<file path="src/rtl/fphub_div_packer.sv">
// Output stage of the radix-2 SRT divider: resolves the signed-digit quotient, normalizes it and packs a HUB float.
// Optional flag outputs are enabled with the FPHUB_DIV_PACK_FLAGS_EN macro.
module fphub_div_packer #(
   parameter int unsigned M    = 23,
   parameter int unsigned E    = 8,
   parameter int unsigned Q    = M + 3,
   parameter int unsigned BIAS = 2**(E-1) - 1
) (
   input  logic             clk,
   input  logic             rst,
   input  logic             in_valid,
   output logic             in_ready,
   input  logic [Q-1:0]     q_pos,
   input  logic [Q-1:0]     q_neg,
   input  logic             rem_neg,
   input  logic             x_sign,
   input  logic             d_sign,
   input  logic [E-1:0]     x_exp,
   input  logic [E-1:0]     d_exp,
   input  logic             special,
   input  logic [M+E:0]     special_res,
   output logic             out_valid,
   input  logic             out_ready,
   output logic [M+E:0]     res,
   output logic             ovf,
   output logic             unf
);

   localparam int unsigned RW = M + E + 1;
   localparam int unsigned EW = E + 2;
   localparam logic [E:0]  EXP_MAX = (E+1)'((2**E) - 1);

   typedef enum logic [2:0] {IDLE, RESOLVE, NORM, PACK, HOLD} state_t;

   state_t          state, state_n;
   logic [Q-1:0]    qp_r, qp_n, qn_r, qn_n;
   logic            rn_r, rn_n, sign_r, sign_n, zero_r, zero_n;
   logic [E-1:0]    xe_r, xe_n, de_r, de_n;
   logic [Q:0]      q_r, q_n;
   logic [EW-1:0]   e_r, e_n;
   logic [RW-1:0]   res_r, res_n;
   logic            out_valid_r, in_ready_r;
   logic [Q:0]      q_diff;
   logic [EW-1:0]   e_calc;
   logic            e_le_zero, e_sat;

   // Redundant-to-conventional conversion with the remainder-sign correction
   assign q_diff    = {1'b0, qp_r} - {1'b0, qn_r} - (Q+1)'(rn_r);
   assign e_calc    = {2'b00, xe_r} - {2'b00, de_r} + EW'(BIAS);
   assign e_le_zero = e_r[EW-1] || (e_r == '0);
   assign e_sat     = !e_r[EW-1] && (e_r[E:0] >= EXP_MAX);

`ifdef FPHUB_DIV_PACK_FLAGS_EN
   logic ovf_r, ovf_n, unf_r, unf_n;
   assign ovf = ovf_r;
   assign unf = unf_r;
`else
   assign ovf = 1'b0;
   assign unf = 1'b0;
`endif

   assign in_ready  = in_ready_r;
   assign out_valid = out_valid_r;
   assign res       = res_r;

   // Next-state and datapath
   always_comb begin
      state_n = state;
      qp_n    = qp_r;
      qn_n    = qn_r;
      rn_n    = rn_r;
      sign_n  = sign_r;
      xe_n    = xe_r;
      de_n    = de_r;
      q_n     = q_r;
      e_n     = e_r;
      zero_n  = zero_r;
      res_n   = res_r;
`ifdef FPHUB_DIV_PACK_FLAGS_EN
      ovf_n   = ovf_r;
      unf_n   = unf_r;
`endif
      case (state)
         IDLE: begin
            if (in_valid) begin
               qp_n   = q_pos;
               qn_n   = q_neg;
               rn_n   = rem_neg;
               sign_n = x_sign ^ d_sign;
               xe_n   = x_exp;
               de_n   = d_exp;
               zero_n = 1'b0;
               if (special) begin
                  res_n   = special_res;
`ifdef FPHUB_DIV_PACK_FLAGS_EN
                  ovf_n   = 1'b0;
                  unf_n   = 1'b0;
`endif
                  state_n = HOLD;
               end else begin
                  state_n = RESOLVE;
               end
            end
         end
         RESOLVE: begin
            q_n     = q_diff[Q] ? (~q_diff + (Q+1)'(1)) : q_diff;
            e_n     = e_calc;
            state_n = NORM;
         end
         NORM: begin
            if (q_r[Q-1]) begin
               state_n = PACK;
            end else if (q_r == '0) begin
               zero_n  = 1'b1;
               state_n = PACK;
            end else begin
               q_n = q_r << 1;
               e_n = e_r - EW'(1);
            end
         end
         PACK: begin
`ifdef FPHUB_DIV_PACK_FLAGS_EN
            ovf_n = 1'b0;
            unf_n = 1'b0;
`endif
            if (zero_r) begin
               res_n = {sign_r, (RW-1)'(0)};
            end else if (e_le_zero) begin
               res_n = {sign_r, (RW-1)'(0)};
`ifdef FPHUB_DIV_PACK_FLAGS_EN
               unf_n = 1'b1;
`endif
            end else if (e_sat) begin
               res_n = {sign_r, {E{1'b1}}, M'(0)};
`ifdef FPHUB_DIV_PACK_FLAGS_EN
               ovf_n = 1'b1;
`endif
            end else begin
               // Truncation below the ILSB is HUB round-to-nearest
               res_n = {sign_r, e_r[E-1:0], q_r[Q-2:Q-1-M]};
            end
            state_n = HOLD;
         end
         HOLD: begin
            if (out_ready) state_n = IDLE;
         end
         default: state_n = IDLE;
      endcase
   end

   // State and datapath registers
   always_ff @(posedge clk) begin
      if (rst) begin
         state       <= IDLE;
         qp_r        <= '0;
         qn_r        <= '0;
         rn_r        <= 1'b0;
         sign_r      <= 1'b0;
         xe_r        <= '0;
         de_r        <= '0;
         q_r         <= '0;
         e_r         <= '0;
         zero_r      <= 1'b0;
         res_r       <= '0;
         out_valid_r <= 1'b0;
         in_ready_r  <= 1'b1;
`ifdef FPHUB_DIV_PACK_FLAGS_EN
         ovf_r       <= 1'b0;
         unf_r       <= 1'b0;
`endif
      end else begin
         state       <= state_n;
         qp_r        <= qp_n;
         qn_r        <= qn_n;
         rn_r        <= rn_n;
         sign_r      <= sign_n;
         xe_r        <= xe_n;
         de_r        <= de_n;
         q_r         <= q_n;
         e_r         <= e_n;
         zero_r      <= zero_n;
         res_r       <= res_n;
         out_valid_r <= (state_n == HOLD);
         in_ready_r  <= (state_n == IDLE);
`ifdef FPHUB_DIV_PACK_FLAGS_EN
         ovf_r       <= ovf_n;
         unf_r       <= unf_n;
`endif
      end
   end

endmodule

</file>
<file path="config.mk">
export PLATFORM = asap7
export DESIGN_NAME = fphub_div_packer
export DESIGN_NICKNAME = d
export VERILOG_FILES = /design/src/rtl/fphub_div_packer.sv
export SDC_FILE = /design/constraint.sdc
export NUM_CORES = 1
export LEC_CHECK = 0
export ABC_AREA = 1
export BUFFER_PORTS_ARGS = -buffer_cell BUFx2_ASAP7_75t_R
export CAP_MARGIN = 20
export CORE_MARGIN = 1.5
export CORE_UTILIZATION = 59
export CORNER = BC
export CTS_BUF_LIST = BUFx8_ASAP7_75t_R
export DETAILED_ROUTE_END_ITERATION = 10
export PLACE_DENSITY = 0.82
export SYNTH_ARGS = -nofsm -noshare
export SYNTH_HDL_FRONTEND = slang
export SYNTH_SLANG_ARGS = --single-unit
</file>
<file path="constraint.sdc">
# times in ps, capacitances in fF
create_clock -name clk -period 640 [get_ports clk]
set_input_delay 32 -clock clk [delete_from_list [all_inputs] [get_ports clk]]
set_output_delay 32 -clock clk [all_outputs]
set_load 1 [all_outputs]
</file>
==> impl_metrics.py, run 1 <==
metrics = {
    "status": {
        "status": "finished clean",
    },
    "worst_setup_path": {
        "critPathArrivalTime_ps": 465,
        "reg2reg_to": "q_r[20]",
        "r2r_cells": 18,
        "r2r_start": "qn_r[0]",
        "crit_required_ps": 682,
        "end_kind": "register",
        "cp-start-kind": "register",
        "cp_max_fo": 4,
        "cp-startpoint": "qn_r[0]",
        "criticalPathCategory": "reg2reg",
        "rrSetupSlack_ps": 217,
    },
    "floorplanning": {
        "die_y_um": 19.4,
        "start_util_pct": 60.0,
        "core_area_um2": 265,
        "die_w_um": 19.4,
        "rows": 60,
        "dieArea_um2": 377,
        "io_pins": 144,
    },
    "detailed_routing": {
        "drc": 0,
        "via_per_inst": 7.18,
        "drtIter0Drc": 215,
        "ant_nets": 0,
        "num_vias": 12000,
        "wl_m2_um": 1300,
        "wl_um": 3180,
        "wl_m4_um": 266,
        "detail_route.wl_per_cell_um": 1.90,
        "dr_wl_m3_um": 1530,
        "dr.pass1.iters": 4,
    },
    "power_and_ir_drop": {
        "ir_drop_v": 0.00372,
        "leakage_nw": 112,
        "total_power_mw": 1.71,
        "powerDensity_mw_per_mm2": 9540,
    },
    "hold_path": {
        "min_from": "x_exp[1]",
        "whs_path_depth": 3,
        "worstHoldEndpoint": "xe_r[1]",
        "hold_path.class": "in2reg",
    },
    "layout": {
        "antenna_cells": 0,
        "finalNetCount": 1656,
        "area_delta_synth_final_pct": 12.4,
        "drive_gt1_share_pct": 40.2,
        "layout_common_cells": "210 x BUFx2, 195 x INVx1, 177 x OA21x2",
        "nFillCells": 1333,
        "final_common_cell": "BUFx2",
    },
    "timing": {
        "fmax_mhz": 2360,
        "finalMaxSlewViolations": 0,
        "timing.slew.headroom_pct": 21.4,
        "min_period_over_period_pct": 66.1,
        "rsz0062_at_grt": "false",
        "worst_clock_skew_ps": 7.55,
        "post-route-min-period_ps": 423,
        "final-hold-violation-count": 0,
        "setup_viol": 0,
        "worst_slew_pin_slew_ps": 252,
        "tns_ps": 0,
    },
    "global_route": {
        "grt_overflow": 0,
        "grt_pass1_vias": 11000,
        "grt_use_total_pct": 10.2,
        "grt_pass1_wl_um": 5260,
        "grt_max_degree": 71,
    },
    "placement": {
        "port_buffers": 141,
        "dp.final_hpwl_um": 2410,
        "place_congestion": 0.613,
    },
    "synthesis": {
        "avgSynthCellArea_um2": 0.116,
        "syn_area_um2": 159,
        "yosysSeqAreaShare_pct": 26.4,
        "yosys_warnings": 1,
        "syn_inst": 1374,
        "synth_seq_cells": 144,
        "synth_cell_types": 38,
    },
    "clocking": {
        "root_buffer": "BUFx8",
        "ctsHtreeMaxLevel": 4,
        "clk_latency_ps": 53,
        "cts_sinks": 144,
        "cts.clk_slew.worst_paths_ps": 17,
        "cts_buffers": 17,
        "post_cts_resized": 0,
        "cts_buffer_depth": 2,
        "post-cts-setup-buffers": 0,
        "cts_tree": "built",
        "holdBufCountCts": 68,
    },
    "flow_run": {
        "maxCapViolations": 0,
    },
}
critical path, cell delays in order, from the launching register on:
cell	delay (ps)
DFFHQNx1	46
FAx1	40
FAx1	78
NOR2x1	25
INVx1	12
NOR2x1	14
OAI21x1	12
NOR2x1	16
OAI21x1	14
NOR2x2	16
NAND2x2	15
NOR2x2	13
NAND3x1	22
NOR3x1	21
NAND2x1	17
OAI21x1	12
AOI21x1	14
OAI21x1	13
AOI21x1	10
cell usage after synthesis (all sizes together):
cell type	number	area share, %
DFFHQN	144	26
AOI221	3	0.38
OR3	3	0.16
OAI21	68	5.0
AND4	1	0.064
AO21	103	5.7
AOI21	76	5.6
BUF	70	3.3
OR2	1	0.055
OR4	7	0.45
NAND3	18	1.8
OAI22	1	0.092
NOR3	7	0.71
OA21	177	11
OA211	39	2.9
XNOR2	17	1.7
XOR2	59	6.0
TIELO	1	0.027
FA	8	1.0
AO22	1	0.082
NAND2	132	7.6
AOI211	3	0.33
AND3	31	1.7
INV	209	5.9
MAJ	3	0.25
AND2	46	2.5
NOR2	116	6.8
OR5	5	0.37
AO221	1	0.092
AND5	24	1.8
area by class of cell:
cell class              count  area, um2  share of cell area [%]
clock buffers              18       3.15                    1.76
clock inverters            14       2.32                    1.30
inverters                 209       9.37                    5.24
multi-input cells         950        102                    57.3
flip-flops and latches    144       42.0                    23.5
well taps                 120       3.50                    1.96
tie cells                   2     0.0875                  0.0489
repair buffers            216       16.0                    8.94
where the power goes:
group	switching [mW]	leakage, nW	internal (mW)
sequential	0.0330	23.3	0.393
clock	0.163	3.97	0.145
combinational	0.553	84.8	0.418
total	0.748	112	0.957
flip-flops by register name, summed over array words and instances, names as in the netlist:
name      count
xe_r          8
qp_r         26
zero_r        1
qn_r         26
q_r          27
e_r          10
de_r          8
rn_r          1
in_ready      1
sign_r        1
res          32
state         3
kinds of logic (layout without fill, tap and decap cells):
family	count (synthesis)	count (layout)	share of synthesized area (%)
adder cells (fa/ha/maj)	11	11	1.27
other	1	2	0.0275
AO/OA/AOI/OAI	472	472	31.4
AND/OR/NAND/NOR	391	391	24.0
XOR/XNOR	76	76	7.67
buffers and inverters	279	457	9.22
flip-flops	144	144	26.4
stage by stage:
step	hold WS [ps]	setup WS, ps	utilization [%]	cell area [um2]	std cells
6_report	4.00	217	67.5	179	1673
5_1_grt	2.19	195	67.5	179	1673
4_1_cts	3.73	220	67.4	179	1672
3_5_place_dp	41.3	219	63.5	168	1572
3_3_place_gp	41.1	228	63.4	168	1571
2_1_floorplan	34.7	257	-	159	1375
metal layers:
| metal | track usage, % | share of wire [%] | vias to the layer above |
|---|---|---|---|
| M7 | 0 | 0 | - |
| M6 | 0 | 0 | 0 |
| M5 | 2.40 | 2.9 | 0 |
| M4 | 2.32 | 8.4 | 89 |
| M3 | 20.0 | 48 | 630 |
| M2 | 24.6 | 41 | 6429 |
| M1 | - | - | 4856 |
how the worst max path moves through the flow:
stage / slack, ps / depth (start not counted) / to
6_report: 217 / 18 / q_r[20]
5_1_grt: 195 / 18 / q_r[20]
4_1_cts: 220 / 19 / q_r[20]
3_5_place_dp: 219 / 18 / q_r[20]
3_3_place_gp: 228 / 18 / q_r[20]
2_1_floorplan: 257 / 18 / q_r[20]
(Power assumes the default switching activity.)
==> run 2: changes to the inputs <==
Settings changed: CORE_UTILIZATION 59 to 55, PLACE_DENSITY 0.82 to 0.8.
Clock period 640 ps to 360 ps, I/O delays scaled along.
==> run 2 against run 1 <==
Net effect:
- the flow now finishes with violations (setup timing)
- non-clock buffer count increased by 153
- worst hold slack got worse by 2.2 ps
- design area grew 7.4%
- die area rose by 6.1%
==> impl_metrics.py, run 2 (synthesis results as in run 1) <==
metrics = {
    "timing": {
        "finalMaxSlewViolations": 0,
        "worst_slew_pin_slew_ps": 225,
        "post-route-min-period_ps": 367,
        "min_period_over_period_pct": 102,
        "timing.slew.headroom_pct": 29.5,
        "tns_ps": -22.9,
        "worst_slack_ps": -7.39,
        "worst_clock_skew_ps": 6.68,
        "rsz0062_at_grt": "true",
        "fmax_mhz": 2720,
        "setup_viol": 5,
        "final-hold-violation-count": 0,
    },
    "detailed_routing": {
        "via_per_inst": 6.90,
        "wl_m4_um": 277,
        "num_vias": 12600,
        "drc": 0,
        "dr_wl_m3_um": 1690,
        "detail_route.wl_per_cell_um": 1.86,
        "ant_nets": 0,
        "drtIter0Drc": 176,
        "dr.pass1.iters": 4,
        "wl_um": 3410,
        "wl_m2_um": 1360,
    },
    "worst_setup_path": {
        "slowest_delay_ps": 40,
        "end_kind": "register",
        "crit_path_end": "e_r[7]",
        "crit_path_frequent_cell": "FAx1",
        "reg2reg_to": "e_r[7]",
        "crit_required_ps": 405,
        "cp_slowest_cell": "DFFHQNx1",
        "cp_max_fo": 3,
        "r2r_cells": 19,
        "cp-startpoint": "xe_r[0]",
        "r2r_start": "xe_r[0]",
        "cp-start-kind": "register",
        "path_cells": "INVx1, NOR2x1, INVx2, MAJx2, FAx1, INVx1, FAx1, INVx1, FAx1, FAx1, INVx1, FAx1, FAx1, BUFx3, AO21x1, AND3x1, AO21x1, AND2x2, OA21x2",
        "criticalPathCategory": "reg2reg",
        "rrSetupSlack_ps": -7,
        "critPathArrivalTime_ps": 413,
    },
    "global_route": {
        "grt_pass1_wl_um": 5570,
        "grt_max_degree": 92,
        "grt_pass1_vias": 11800,
        "grt_use_total_pct": 10.2,
        "grt_overflow": 0,
    },
    "hold_path": {
        "hold_path.class": "in2reg",
    },
    "floorplanning": {
        "dieArea_um2": 400,
        "io_pins": 144,
        "rows": 62,
        "start_util_pct": 56.1,
        "core_area_um2": 284,
        "die_y_um": 20.0,
        "die_w_um": 20.0,
    },
    "layout": {
        "nFillCells": 1362,
        "largest_register_ffs": 32,
        "final_common_cell": "BUFx2",
        "antenna_cells": 0,
        "drive_gt1_share_pct": 46.1,
        "layout_common_cells": "311 x BUFx2, 192 x INVx1, 177 x OA21x2",
        "finalNetCount": 1809,
        "area_delta_synth_final_pct": 20.7,
    },
    "placement": {
        "dp.final_hpwl_um": 2480,
        "place_congestion": 0.574,
        "port_buffers": 141,
        "place_ws_ps": -7.91,
    },
    "clocking": {
        "cts_sinks": 144,
        "cts.clk_slew.worst_paths_ps": 18,
        "cts_buffers": 17,
        "cts_buffer_depth": 2,
        "cts_tree": "built",
        "clk_latency_ps": 53,
        "root_buffer": "BUFx8",
        "ctsHtreeMaxLevel": 4,
    },
    "power_and_ir_drop": {
        "leakage_nw": 122,
        "total_power_mw": 3.19,
        "powerDensity_mw_per_mm2": 16600,
        "ir_drop_v": 0.00523,
    },
    "flow_run": {
        "maxCapViolations": 0,
    },
    "status": {
        "status": "complete, but fails checks",
        "violations": "setup timing",
    },
}
[run 2: cell count changes in the layout (fill, tap and decap cells not counted), moves of 3 or more]
cell and delta:
INVx1 -3, CKINVDCx5p33 +3, BUFx6f +6, INVx2 +3, BUFx3 +47, INVx4 -3, BUFx2 +101
[run 2: worst min path at each step]
| stage | cells past startpoint | from | to | slack [ps] |
|---|---|---|---|---|
| 3_3_place_gp | 3 | q_neg[22] | qn_r[22] | 34 |
| 5_1_grt | 4 | q_neg[19] | qn_r[19] | 0.5 |
| 2_1_floorplan | 2 | q_neg[14] | qn_r[14] | 21 |
| 4_1_cts | 3 | special_res[3] | res[3] | 0.7 |
| 3_5_place_dp | 3 | q_neg[22] | qn_r[22] | 35 |
| 6_report | 4 | q_pos[6] | qp_r[6] | 2 |
[run 2: routing by layer]
metal	vias up	GRT usage, %	part of all wire (%)
M7	-	0	0
M6	0	0	0
M5	0	1.93	2.1
M4	64	2.47	8.1
M3	584	20.8	50
M2	6824	24.1	40
M1	5160	-	-
[run 2: final cells by class]
type / count / area [um2] / share of cell area, %
clock buffers: 18 / 3.15 / 1.64
inverters: 209 / 9.42 / 4.90
multi-input cells: 950 / 103 / 53.6
well taps: 124 / 3.62 / 1.88
clock inverters: 14 / 2.83 / 1.47
flip-flops and latches: 144 / 42.0 / 21.9
repair buffers: 369 / 28.1 / 14.6
tie cells: 2 / 0.0875 / 0.0455
[run 2: critical path, delay by kind of cell (launching register included)]
family / cells / cell delay (ps)
adder cells (fa/ha/maj): 7 / 148
AND/OR/NAND/NOR: 3 / 41
flip-flops: 1 / 40
buffers and inverters: 6 / 82
AO/OA/AOI/OAI: 3 / 49
[run 2: through the flow]
stage | area, um2 | instances | utilization (%) | hold WS [ps]
CTS | 190 | 1814 | 67.0 | 0.711
global route | 192 | 1830 | 67.7 | 0.456
detailed placement | 171 | 1604 | 60.2 | 34.7
floorplan | 159 | 1375 | - | 20.7
global placement | 171 | 1604 | 60.2 | 34.5
finish | 192 | 1830 | 67.7 | 1.81
[run 2: report_power, final]
group / leakage (nW) / switching [mW] / total [mW] / internal [mW]
Clock: 4.14 / 0.297 / 0.560 / 0.262
Sequential: 23.3 / 0.0582 / 0.757 / 0.699
Combinational: 94.4 / 1.03 / 1.87 / 0.845
Total: 122 / 1.39 / 3.19 / 1.81
[run 2: repair_timing]
action / CTS / global route
hold buffers: 169 / 1
resized for setup: 1 / 9
endpoints found under the hold margin: 100 / 1
cloned: 0 / 0
pin swaps: 14 / 25
setup buffers: 9 / 15
setup endpoints to repair: 5 / 18
